### config.mk
export PLATFORM = ihp-sg13g2
export DESIGN_NAME = stream_demux
export DESIGN_NICKNAME = d
export VERILOG_FILES = /design/src/rtl/stream_demux.sv
export SDC_FILE = /design/constraint.sdc
export NUM_CORES = 1
export LEC_CHECK = 0
export ABC_CLOCK_PERIOD_IN_PS = 3100
export BUFFER_PORTS_ARGS = -buffer_cell sg13g2_buf_2
export CORE_AREA = 25 25 196 114
export CTS_BUF_LIST = sg13g2_buf_2
export CTS_CLUSTER_SIZE = 7
export DETAILED_ROUTE_END_ITERATION = 6
export DIE_AREA = 0 0 221 139
export PLACE_DENSITY = 0.81
export RECOVER_POWER = 50
export SETUP_SLACK_MARGIN = 0.1
export SYNTH_ARGS = -nofsm -noshare
export SYNTH_HDL_FRONTEND = slang
export SYNTH_SLANG_ARGS = --single-unit
### constraint.sdc
create_clock -name clk_i -period 3.1 [get_ports clk_i]
set_input_delay 0.62 -clock clk_i [delete_from_list [all_inputs] [get_ports clk_i]]
set_output_delay 0.62 -clock clk_i [all_outputs]
set_load 0.1 [all_outputs]
### src/rtl/stream_demux.sv
// Registered, packet-aware 1-to-N_CH stream demultiplexer with a one-deep register per output.
// Build option: define STREAM_DEMUX_DROP_EN to accept and discard packets whose sel is out of range.
module stream_demux #(
  parameter int DATA_W = 8,
  parameter int N_CH   = 8,
  parameter int SEL_W  = 3
) (
  input  logic                   clk_i,
  input  logic                   rst_i,
  input  logic [DATA_W-1:0]      s_data_i,
  input  logic                   s_valid_i,
  input  logic                   s_last_i,
  output logic                   s_ready_o,
  input  logic [SEL_W-1:0]       sel_i,
  output logic [N_CH*DATA_W-1:0] m_data_o,
  output logic [N_CH-1:0]        m_valid_o,
  output logic [N_CH-1:0]        m_last_o,
  input  logic [N_CH-1:0]        m_ready_i,
  output logic                   busy_o,
  output logic                   drop_o,
  output logic                   state_o
);

  // Handshake: a beat transfers on any edge where valid & ready are both 1; valid never waits on ready.
  typedef enum logic {IDLE = 1'b0, PKT = 1'b1} state_e;

  localparam logic [SEL_W:0] N_CH_L = (SEL_W + 1)'(N_CH);

  generate
    if (N_CH < 2 || N_CH > (1 << SEL_W)) begin : g_bad_cfg
      $error("stream_demux: N_CH must be in 2..2**SEL_W");
    end
  endgenerate

  state_e                  state_q, state_d;
  logic [SEL_W-1:0]        lock_q, lock_d;
  logic [SEL_W-1:0]        tgt;
  logic                    in_range;
  logic                    tgt_vld;
  logic                    tgt_rdy;
  logic                    accept;
  logic [N_CH-1:0]         load;
  logic [N_CH-1:0]         m_valid_q, m_valid_d;
  logic [N_CH-1:0]         m_last_q, m_last_d;
  logic [N_CH*DATA_W-1:0]  m_data_q, m_data_d;

  // The first beat of a packet routes on sel; later beats follow the locked channel.
  assign tgt      = (state_q == IDLE) ? sel_i : lock_q;
  assign in_range = ({1'b0, tgt} < N_CH_L);

  always_comb begin
    tgt_vld = 1'b0;
    tgt_rdy = 1'b0;
    for (int k = 0; k < N_CH; k++) begin
      if (tgt == SEL_W'(k)) begin
        tgt_vld = m_valid_q[k];
        tgt_rdy = m_ready_i[k];
      end
    end
  end

`ifdef STREAM_DEMUX_DROP_EN
  assign s_ready_o = !rst_i && (!in_range || !tgt_vld || tgt_rdy);
`else
  assign s_ready_o = !rst_i && in_range && (!tgt_vld || tgt_rdy);
`endif

  assign accept = s_valid_i && s_ready_o;

  always_comb begin
    load = '0;
    for (int k = 0; k < N_CH; k++) begin
      load[k] = accept && (tgt == SEL_W'(k));
    end
  end

  always_ff @(posedge clk_i) begin
    if (rst_i) begin
      state_q <= IDLE;
      lock_q  <= '0;
    end else begin
      state_q <= state_d;
      lock_q  <= lock_d;
    end
  end

  always_comb begin
    state_d = state_q;
    lock_d  = lock_q;
    case (state_q)
      IDLE: begin
        if (accept) begin
          lock_d = sel_i;
          if (!s_last_i) state_d = PKT;
        end
      end
      PKT: begin
        if (accept && s_last_i) state_d = IDLE;
      end
      default: state_d = IDLE;
    endcase
  end

  always_comb begin
    busy_o  = (state_q == PKT);
    state_o = state_q;
  end

  // A load wins over a drain of the same channel, so back-to-back beats keep valid high.
  always_comb begin
    m_valid_d = m_valid_q;
    m_last_d  = m_last_q;
    m_data_d  = m_data_q;
    for (int k = 0; k < N_CH; k++) begin
      if (load[k]) begin
        m_valid_d[k]                  = 1'b1;
        m_last_d[k]                   = s_last_i;
        m_data_d[k*DATA_W +: DATA_W]  = s_data_i;
      end else if (m_valid_q[k] && m_ready_i[k]) begin
        m_valid_d[k] = 1'b0;
      end
    end
  end

  always_ff @(posedge clk_i) begin
    if (rst_i) begin
      m_valid_q <= '0;
      m_last_q  <= '0;
      m_data_q  <= '0;
    end else begin
      m_valid_q <= m_valid_d;
      m_last_q  <= m_last_d;
      m_data_q  <= m_data_d;
    end
  end

  assign m_valid_o = m_valid_q;
  assign m_last_o  = m_last_q;
  assign m_data_o  = m_data_q;

`ifdef STREAM_DEMUX_DROP_EN
  logic drop_q;
  always_ff @(posedge clk_i) begin
    if (rst_i) drop_q <= 1'b0;
    else       drop_q <= accept && s_last_i && !in_range;
  end
  assign drop_o = drop_q;
`else
  assign drop_o = 1'b0;
`endif

endmodule
[Word-level counts from Yosys, hierarchy flattened]
Cells that the tools add are included.
Storage, ports and cells
  bits in registers: 84
  input port bits: 23
  output and inout bits: 84
Cells by class
  multiplexer cells: 37
  bitwise operators: 1
  reduce and logical (&&, ||, !) cells: 32
  equal/unequal tests: 7
Operator list (number)
  1-bit two-way mux: 35
  1-bit logical AND: 19
  2-bit nonzero test: 8
  3-bit == test (second input constant): 4
  3-bit by 2-bit == test with 1-bit output (second input constant): 2
  3-bit by 1-bit == test with 1-bit output (second input constant): 1
  3-bit zero test: 1
  3-bit two-way mux: 1
  1-bit zero test: 2
  1-bit one-hot mux with 2 select lines: 1
  2-bit AND reduction: 1
  1-bit logical OR: 1
  1-bit NOT: 1

[Longest topological paths before layout]
Gate-level depths: netlist (run 1).
  depth after elaboration: 17
  gate-level depth with buffers: 11

[Worst setup path after synthesis (run 1)]
No wires, ideal clock.
  path type: flip-flop to output port
  start point: register state_q, in the netlist busy_o
  end point: output s_ready_o
  arrival: 2.010 ns
  data required time: 2.480 ns
  stages on the path, launching flop included: 8
  setup slack: 0.470 ns
  cell sequence: dfrbpq_1 buf_8 mux2_2 mux2_1 a221oi_1 a221oi_1 buf_8 a21oi_1
Between the ends
  cells in the longest elaborated chain, start to end: 13
  elaborated cells between the ends (all ways): 28
Ends and longest elaborated chain
  start, declared: line 35  | state_e state_q, state_d;
  start signal, assigned: line 82  | state_q <= state_d;
  3-bit two-way mux (*): line 48  | assign tgt = (state_q == IDLE) ? sel_i : lock_q;
  3-bit zero test: line 55  | if (tgt == SEL_W'(k)) begin
  1-bit two-way mux (8 in series): line 55
  1-bit zero test: line 65  | assign s_ready_o = !rst_i && in_range && (!tgt_vld || tgt_rdy);
  1-bit logical OR (*): line 65
  1-bit logical AND (*): line 65
  end, declared: line 13  | output logic s_ready_o,
Mark *: on every way between the ends. The rest lies on a longest branch, timed or not.

[Worst setup path in the final report (run 1)]
  start point: input sel_i[2]
  end point: output s_ready_o
Between the ends
  cells in the longest elaborated chain, start to end: 13
  elaborated cells between the ends (all ways): 28
Ends and longest elaborated chain
  start, declared: line 14  | input logic [SEL_W-1:0] sel_i,
  3-bit two-way mux (*): line 48
  3-bit zero test: line 55
  1-bit two-way mux (8 in series): line 55
  1-bit zero test: line 65
  1-bit logical OR (*): line 65
  1-bit logical AND (*): line 65
Marked as above.

==> reports/qor.json, run 1 <==
{
  "fin_nets": {"value": 617},
  "cts.repair_timing.setup_buffer_count": {"value": 0},
  "fanout_violations": {"value": 1},
  "cp-start-kind": {"value": "input pin"},
  "synthesis.area_per_instance": {"value": 19.85, "unit": "um^2"},
  "critical_path_class": {"value": "input pin to output port"},
  "ir_worst_vdd": {"value": 2.276, "unit": "mV"},
  "initial_core_util": {"value": 53.46, "unit": "%"},
  "chipWidth": {"value": 221, "unit": "um"},
  "internal_power": {"value": 0.001704, "unit": "W"},
  "worst_hold_path.num_cells": {"value": 2},
  "setup_total_negative_slack": {"value": 0, "unit": "ns"},
  "synthTopCellsByArea": {"value": "sg13g2_dfrbpq_1, sg13g2_mux2_1, sg13g2_nor2b_1"},
  "synth_ff_type": {"value": "sg13g2_dfrbpq_1"},
  "core-area": {"value": 0.01481, "unit": "mm^2"},
  "vias": {"value": 3315},
  "fin_total_pwr": {"value": 0.002182, "unit": "W"},
  "worst_skew_pair.late_latency": {"value": 0.33, "unit": "ns"},
  "timing.critical_path.fanout_max": {"value": 7},
  "layout-drive-gt1-share": {"value": 7.781, "unit": "%"},
  "synth_sequential_area_ratio": {"value": 51.96, "unit": "%"},
  "drtPass1Iterations": {"value": 4},
  "library_cell_with_the_largest_summed_area_after_synthesis": {"value": "sg13g2_dfrbpq_1"},
  "share_clk_of_total_power": {"value": 16.5, "unit": "%"},
  "leakagePower": {"value": 391.7, "unit": "nW"},
  "holdCritPathClass": {"value": "flip-flop to flip-flop"},
  "gp_routability_congestion": {"value": 0.5637},
  "sw_frac_of_total": {"value": 21.91, "unit": "%"},
  "cts_made_buffers": {"value": 17},
  "postSynthRegisterBits": {"value": 84},
  "globalRoute.totalOverflow": {"value": 0},
  "critical-path-top-delay-family": {"value": "compound AO/OA/AOI/OAI gates"},
  "register_to_register_setup_slack": {"value": 0.72, "unit": "ns"},
  "end_kind": {"value": "output port"},
  "drt_wl_total": {"value": 17.50, "unit": "mm"},
  "synth-compound-area-share": {"value": 5.381, "unit": "%"},
  "max_cap_viol_count": {"value": 0},
  "r2r.worst_path.cells": {"value": 9},
  "wire_per_inst": {"value": 28.98, "unit": "um"},
  "antenna_found_initial": {"value": 0},
  "final.min_clock_period": {"value": 2.726, "unit": "ns"},
  "fmax": {"value": 366.9, "unit": "MHz"},
  "yosys.area.top_type_share": {"value": 51.96, "unit": "%"},
  "routedLengthmetal2": {"value": 8.531, "unit": "mm"},
  "crit_path_cell_trace": {"value": "buf_2 > buf_1 > nand2b_1 > o21ai_1 > a221oi_1 > a221oi_1 > a21oi_1 > buf_2"},
  "cts_root_buf": {"value": "sg13g2_buf_2"},
  "switching_power": {"value": 0.0004782, "unit": "W"},
  "setup_repair_after_global_routing_missed_its_margin": {"value": "no"},
  "die_height": {"value": 139, "unit": "um"},
  "largest_net_degree_at_the_start_of_global_routing": {"value": 17},
  "finalMaxSlewViolations": {"value": 0},
  "run_status": {"value": "finished with violations"},
  "critical_path_depth": {"value": 8},
  "post_synth_num_cell_types": {"value": 27},
  "layout_filler_cell_count": {"value": 763},
  "max-slew-margin-rel": {"value": 78.50, "unit": "%"},
  "cp_required": {"value": 2.48, "unit": "ns"},
  "power_density_cells": {"value": 236.6, "unit": "mW/mm^2"},
  "cpPeakStageDelay": {"value": 0.39, "unit": "ns"},
  "buffer_ports.inserted": {"value": 105},
  "timing_worst_slew_pin_value": {"value": 0.5390, "unit": "ns"},
  "fin_util": {"value": 62.27, "unit": "%"},
  "diodes": {"value": 0},
  "simple_gate_fraction_of_synth_area": {"value": 16.54, "unit": "%"},
  "dr.first_iter.drc_count": {"value": 253},
  "critical-path-slowest-cell": {"value": "sg13g2_a221oi_1"},
  "hold_viol_final": {"value": 0},
  "remaining_drc_errors": {"value": 0},
  "cts_hold_buffers": {"value": 0},
  "grt_first_pass_wirelength": {"value": 26.11, "unit": "mm"},
  "syn_to_final_growth": {"value": 16.47, "unit": "%"},
  "n_tap_cell": {"value": 0},
  "numClockSinks": {"value": 84},
  "hold_path.startpoint": {"value": "m_valid_o[5]$_SDFFE_PP0P_"},
  "std_cell_rows": {"value": 23},
  "postSynthCellCount": {"value": 399},
  "global_route.usage.total": {"value": 7.710, "unit": "%"},
  "postRouteAntennaNets": {"value": 0},
  "cts_resized": {"value": 0},
  "synthesis.yosys.warnings": {"value": 1},
  "cts.clk_slew.worst_paths": {"value": 0.07, "unit": "ns"},
  "comb_power_share": {"value": 14.3, "unit": "%"},
  "worst-endpoint-arrival": {"value": 2.11, "unit": "ns"},
  "synth_comb_area_leader": {"value": "multiplexers"},
  "sequentialPowerShare": {"value": 69.2, "unit": "%"},
  "first_global_vias": {"value": 3612},
  "dieArea": {"value": 0.03072, "unit": "mm^2"},
  "hold_path_end": {"value": "m_valid_o[5]$_SDFFE_PP0P_"},
  "design.portCount": {"value": 107},
  "finalCritPeriodShare": {"value": 87.92, "unit": "%"},
  "cts.htree.levels": {"value": 4},
  "post_synth_instance_area": {"value": 0.007920, "unit": "mm^2"},
  "setup_violations": {"value": 0},
  "final.setup_skew": {"value": 0.01189, "unit": "ns"},
  "cts.path.max_buffers": {"value": 2},
  "cp.buffers_inverters": {"value": 3},
  "reg2reg_to": {"value": "m_data_o[62]$_SDFFE_PP0P_"},
  "via_to_cell_ratio": {"value": 5.488},
  "routed_length_on_metal3": {"value": 8.581, "unit": "mm"},
  "top_layer_in_use": {"value": "Metal5"},
  "dp_hpwl": {"value": 14.10, "unit": "mm"},
  "failed_checks": {"value": "fanout limit"},
  "xor_and_xnor_area_share_after_synthesis": {"value": 0, "unit": "%"},
  "synth.area.mux_share": {"value": 18.81, "unit": "%"},
  "cts_tree": {"value": "done"},
  "rr_startpoint": {"value": "busy_o$_SDFF_PP0_"},
  "wl_metal4": {"value": 386, "unit": "um"}
}
## power by group through the flow
stage | registers (W) | logic [W] | clock network, W
3_5_place_dp | 0.00154 | 0.000317 | 0
5_1_grt | 0.00151 | 0.000331 | 0.000416
2_1_floorplan | 0.00164 | 0.000168 | 0
6_report | 0.00151 | 0.000312 | 0.000360
3_3_place_gp | 0.00154 | 0.000312 | 0
4_1_cts | 0.00151 | 0.000317 | 0.000371
## worst max-delay path by stage
stage / slack, ns / endpoint / startpoint
finish: 0.37 / s_ready_o / sel_i[2]
global route: 0.29 / s_ready_o / busy_o$_SDFF_PP0_
CTS: 0.44 / s_ready_o / busy_o$_SDFF_PP0_
detailed placement: 0.40 / m_data_o[49]$_SDFFE_PP0P_ / sel_i[2]
global placement: 0.58 / m_data_o[51]$_SDFFE_PP0P_ / sel_i[0]
floorplan: 0.47 / s_ready_o / busy_o$_SDFF_PP0_
## layer usage
metal	global-route usage (%)	vias to the layer above
Metal5	0	-
Metal1	-	1700
Metal4	0.02866	2
Metal3	13.60	78
Metal2	17.58	1535
## logic make-up after synthesis
logic type,Yosys count
AO/OA/AOI/OAI,38
buffers and inverters,47
flip-flops,84
multiplexers,82
other,2
AND/OR/NAND/NOR,146
## synth_stat cells (2+ instances only)
cell type        number
sg13g2_nand2_1       13
sg13g2_and2_1         9
sg13g2_nand3_1        3
sg13g2_a21o_2         5
sg13g2_dfrbpq_1      84
sg13g2_nor3_1         3
sg13g2_nor2b_1       94
sg13g2_a221oi_1       3
sg13g2_o21ai_1        6
sg13g2_nand2b_1      10
sg13g2_a22oi_1        5
sg13g2_a21oi_1       12
sg13g2_nand3b_1       5
sg13g2_mux2_1        81
sg13g2_buf_8         10
sg13g2_buf_4          3
sg13g2_a21o_1         5
sg13g2_nor2_1         8
sg13g2_a21oi_2        2
sg13g2_buf_2          5
sg13g2_buf_1         23
sg13g2_inv_1          5
## final cells by class
type,instances,area [um^2],area share (%)
clock buffer,17,154.2,1.672
clock inverter,12,65.32,0.7081
inverter,5,27.22,0.2950
multi-input combinational,266,3224,34.95
sequential,84,4115,44.61
tie,85,616.9,6.688
timing repair buffer,135,1022,11.07
## stage by stage
step           hold slack [ns]  cell area [um^2]  setup WS, ns  cells
5_1_grt                 0.3739              9224        0.2857    604
2_1_floorplan           0.4434              8522        0.4704    482
3_3_place_gp            0.3162              9155        0.5788    575
4_1_cts                 0.3475              9375        0.4411    604
6_report                0.3481              9224        0.3744    604
3_5_place_dp            0.3279              9155        0.4031    575
## cells in the final DEF (no fill, tap or decap), types with 10 or more instances in the layout
master / netlist / final
sg13g2_buf_2: 5 / 40
sg13g2_nand2b_1: 10 / 10
sg13g2_nor2b_1: 94 / 94
sg13g2_dfrbpq_1: 84 / 84
sg13g2_tiehi: 1 / 84
sg13g2_a21oi_1: 12 / 12
sg13g2_nand2_1: 13 / 13
sg13g2_mux2_1: 81 / 82
sg13g2_buf_1: 23 / 112
sg13g2_inv_1: 5 / 17
## worst min-delay path, stage by stage, from the launching register on
cell,delay (ns)
sg13g2_dfrbpq_1,0.21
sg13g2_nand2_1,0.04
sg13g2_a21oi_1,0.07
## flip-flops by register name (all words and copies together) (netlist names)
signal / cells
m_valid_o: 8
lock_q: 3
busy_o: 1
m_data_o: 64
m_last_o: 8
(Power assumes the default switching activity.)
==> inputs of run 2 (changes only) <==
--- a/config.mk
+++ b/config.mk
@@ -13,7 +13,6 @@
 export DETAILED_ROUTE_END_ITERATION = 6
 export DIE_AREA = 0 0 221 139
 export PLACE_DENSITY = 0.81
-export RECOVER_POWER = 50
 export SETUP_SLACK_MARGIN = 0.1
 export SYNTH_ARGS = -nofsm -noshare
 export SYNTH_HDL_FRONTEND = slang
==> reports/qor.json, run 2 (synthesized netlist as in run 1, its figures left out) <==
{
  "run_status": {"value": "finished with violations"},
  "failed_checks": {"value": "fanout limit"},
  "hold_path_end": {"value": "m_valid_o[5]$_SDFFE_PP0P_"},
  "globalRoutemetal2Util": {"value": 17.58, "unit": "%", "change": "unchanged"},
  "worst_skew_pair.late_latency": {"value": 0.34, "unit": "ns", "change": "about the same"},
  "vias": {"value": 3314, "change": "-0.030%"},
  "worst-endpoint-arrival": {"value": 2.09, "unit": "ns", "change": "-0.02 ns"},
  "remaining_drc_errors": {"value": 0, "change": "unchanged"},
  "die_height": {"value": 139, "unit": "um", "change": "unchanged"},
  "via_to_cell_ratio": {"value": 5.487, "change": "about the same"},
  "layout-drive-gt1-share": {"value": 21.52, "unit": "%", "change": "+14 points"},
  "cts_resized": {"value": 0, "change": "unchanged"},
  "rr_startpoint": {"value": "busy_o$_SDFF_PP0_"},
  "finalCritPeriodShare": {"value": 87.42, "unit": "%", "change": "-0.50 points"},
  "cts.htree.levels": {"value": 4, "change": "unchanged"},
  "global_route.usage.total": {"value": 7.710, "unit": "%", "change": "unchanged"},
  "timing.critical_path.fanout_max": {"value": 7, "change": "unchanged"},
  "largest_register_ff_count": {"value": 64, "change": "unchanged"},
  "worst_hold_path.num_cells": {"value": 2, "change": "unchanged"},
  "numClockSinks": {"value": 84, "change": "unchanged"},
  "cp_required": {"value": 2.48, "unit": "ns", "change": "about the same"},
  "hold_path.startpoint": {"value": "m_valid_o[5]$_SDFFE_PP0P_"},
  "fin_util": {"value": 63.28, "unit": "%", "change": "+1.0 points"},
  "groute.layer.metal4.usage": {"value": 0.02866, "unit": "%", "change": "unchanged"},
  "max-slew-margin-rel": {"value": 78.57, "unit": "%", "change": "about the same"},
  "preCtsSetupSlack": {"value": 0.4031, "unit": "ns", "change": "unchanged"},
  "fin_worst_hold_slack": {"value": 0.3503, "unit": "ns", "change": "+0.002153 ns"},
  "drtPass1Iterations": {"value": 4, "change": "unchanged"},
  "diodes": {"value": 0, "change": "unchanged"},
  "std_cell_rows": {"value": 23, "change": "unchanged"},
  "drt_wl_total": {"value": 17.59, "unit": "mm", "change": "+0.50%"},
  "n_tap_cell": {"value": 0, "change": "unchanged"},
  "leakagePower": {"value": 389.4, "unit": "nW", "change": "-0.57%"},
  "timing_worst_slew_pin_value": {"value": 0.5372, "unit": "ns", "change": "-0.001766 ns"},
  "ir_worst_vdd": {"value": 2.296, "unit": "mV", "change": "+0.87%"},
  "dieArea": {"value": 0.03072, "unit": "mm^2", "change": "unchanged"},
  "finalMaxSlewViolations": {"value": 0, "change": "unchanged"},
  "end_kind": {"value": "output port"},
  "setup_repair_after_global_routing_missed_its_margin": {"value": "no"},
  "layout_commonest_cell": {"value": "sg13g2_buf_2"},
  "first_global_vias": {"value": 3612, "change": "unchanged"},
  "cts_made_buffers": {"value": 17, "change": "unchanged"},
  "reg2reg_to": {"value": "m_data_o[62]$_SDFFE_PP0P_"},
  "core-area": {"value": 0.01481, "unit": "mm^2", "change": "unchanged"},
  "design.portCount": {"value": 107, "change": "unchanged"},
  "final_cells": {"value": 604, "change": "unchanged"},
  "globalRoute.totalOverflow": {"value": 0, "change": "unchanged"},
  "register_to_register_setup_slack": {"value": 0.73, "unit": "ns", "change": "about the same"},
  "holdCritPathClass": {"value": "flip-flop to flip-flop"},
  "grt_first_pass_wirelength": {"value": 26.11, "unit": "mm", "change": "unchanged"},
  "final.setup_skew": {"value": 0.01184, "unit": "ns", "change": "-0.00004960 ns"},
  "chipWidth": {"value": 221, "unit": "um", "change": "unchanged"},
  "cts.path.max_buffers": {"value": 2, "change": "unchanged"},
  "hold_viol_final": {"value": 0, "change": "unchanged"},
  "global_route.usage.metal3": {"value": 13.60, "unit": "%", "change": "unchanged"},
  "cp-start-kind": {"value": "input pin"},
  "setup_violations": {"value": 0, "change": "unchanged"},
  "fanout_violations": {"value": 1, "change": "unchanged"},
  "max_cap_viol_count": {"value": 0, "change": "unchanged"},
  "wire_per_inst": {"value": 29.12, "unit": "um", "change": "+0.50%"},
  "fmax": {"value": 369.0, "unit": "MHz", "change": "+0.57%"},
  "largest_net_degree_at_the_start_of_global_routing": {"value": 17, "change": "unchanged"},
  "cts_hold_buffers": {"value": 0, "change": "unchanged"},
  "gp_routability_congestion": {"value": 0.5637, "change": "unchanged"},
  "initial_core_util": {"value": 53.46, "unit": "%", "change": "unchanged"},
  "finalWorstSetupSlack": {"value": 0.3899, "unit": "ns", "change": "+0.01547 ns"},
  "r2r.worst_path.cells": {"value": 9, "change": "unchanged"},
  "buffer_ports.inserted": {"value": 105, "change": "unchanged"},
  "postRouteAntennaNets": {"value": 0, "change": "unchanged"},
  "cts.repair_timing.setup_buffer_count": {"value": 0, "change": "unchanged"},
  "antenna_found_initial": {"value": 0, "change": "unchanged"},
  "syn_to_final_growth": {"value": 18.37, "unit": "%"},
  "cts_root_buf": {"value": "sg13g2_buf_2"},
  "placed_cells_incl_taps": {"value": 575, "change": "unchanged"},
  "fin_nets": {"value": 617, "change": "unchanged"},
  "critical_path_class": {"value": "input pin to output port"},
  "dp_hpwl": {"value": 14.10, "unit": "mm", "change": "unchanged"},
  "dr.first_iter.drc_count": {"value": 221, "change": "-13%"},
  "final_cell_mix": {"value": "sg13g2_buf_2, sg13g2_nor2b_1, sg13g2_dfrbpq_1, sg13g2_tiehi, sg13g2_mux2_1"},
  "setup_total_negative_slack": {"value": 0, "unit": "ns", "change": "unchanged"},
  "cts_tree": {"value": "done"},
  "final.min_clock_period": {"value": 2.710, "unit": "ns", "change": "-0.01547 ns"},
  "power_density_cells": {"value": 233.4, "unit": "mW/mm^2", "change": "-1.3%"},
  "cts.clk_slew.worst_paths": {"value": 0.07, "unit": "ns", "change": "about the same"},
  "grt_busiest_layer": {"value": "Metal2"}
}
-- run 2: how the worst max path moves through the flow --
stage | slack, ns | start | cells past startpoint | end
after detailed placement | 0.40 | sel_i[2] | 10 | m_data_o[49]$_SDFFE_PP0P_
after global placement | 0.58 | sel_i[0] | 10 | m_data_o[51]$_SDFFE_PP0P_
after global routing | 0.29 | busy_o$_SDFF_PP0_ | 7 | s_ready_o
final | 0.39 | sel_i[2] | 8 | s_ready_o
after CTS | 0.44 | busy_o$_SDFF_PP0_ | 7 | s_ready_o
after floorplan | 0.47 | busy_o$_SDFF_PP0_ | 7 | s_ready_o
-- run 2: metal layers --
layer | vias up | share of wire [%] | wire length, um
Metal1 | 1697 | - | -
Metal2 | 1525 | 49 | 8555
Metal3 | 86 | 49 | 8541
Metal4 | 6 | 2.6 | 449
Metal5 | - | 0.26 | 45
-- run 2: stage by stage --
stage	total power [W]	area, um^2
detailed placement	0.001857	9155
CTS	0.002198	9375
floorplan	0.001804	8522
global placement	0.001851	9155
global route	0.002262	9375
finish	0.002189	9375
-- run 2: final cells by class --
| cell class | instances | area, um^2 |
|---|---|---|
| fillers | 743 | 5440 |
| clock inverters | 12 | 65.32 |
| tie cells | 85 | 616.9 |
| repair buffers | 135 | 1170 |
| inverters | 5 | 27.22 |
| multi-input cells | 266 | 3226 |
| flip-flops and latches | 84 | 4115 |
| clock buffers | 17 | 154.2 |
-- run 2: power breakdown --
group          internal (W)  switching (W)  total, W
Sequential          0.00150      0.0000153   0.00151
Clock              0.000119       0.000240  0.000359
Combinational     0.0000972       0.000222  0.000319
Total               0.00171       0.000477   0.00219
-- run 2: worst max-delay path, stage by stage --
cell,delay (ns)
sg13g2_buf_2,0.09
sg13g2_buf_1,0.17
sg13g2_nand2b_1,0.09
sg13g2_o21ai_1,0.21
sg13g2_a221oi_1,0.15
sg13g2_a221oi_1,0.38
sg13g2_a21oi_1,0.15
sg13g2_buf_2,0.23
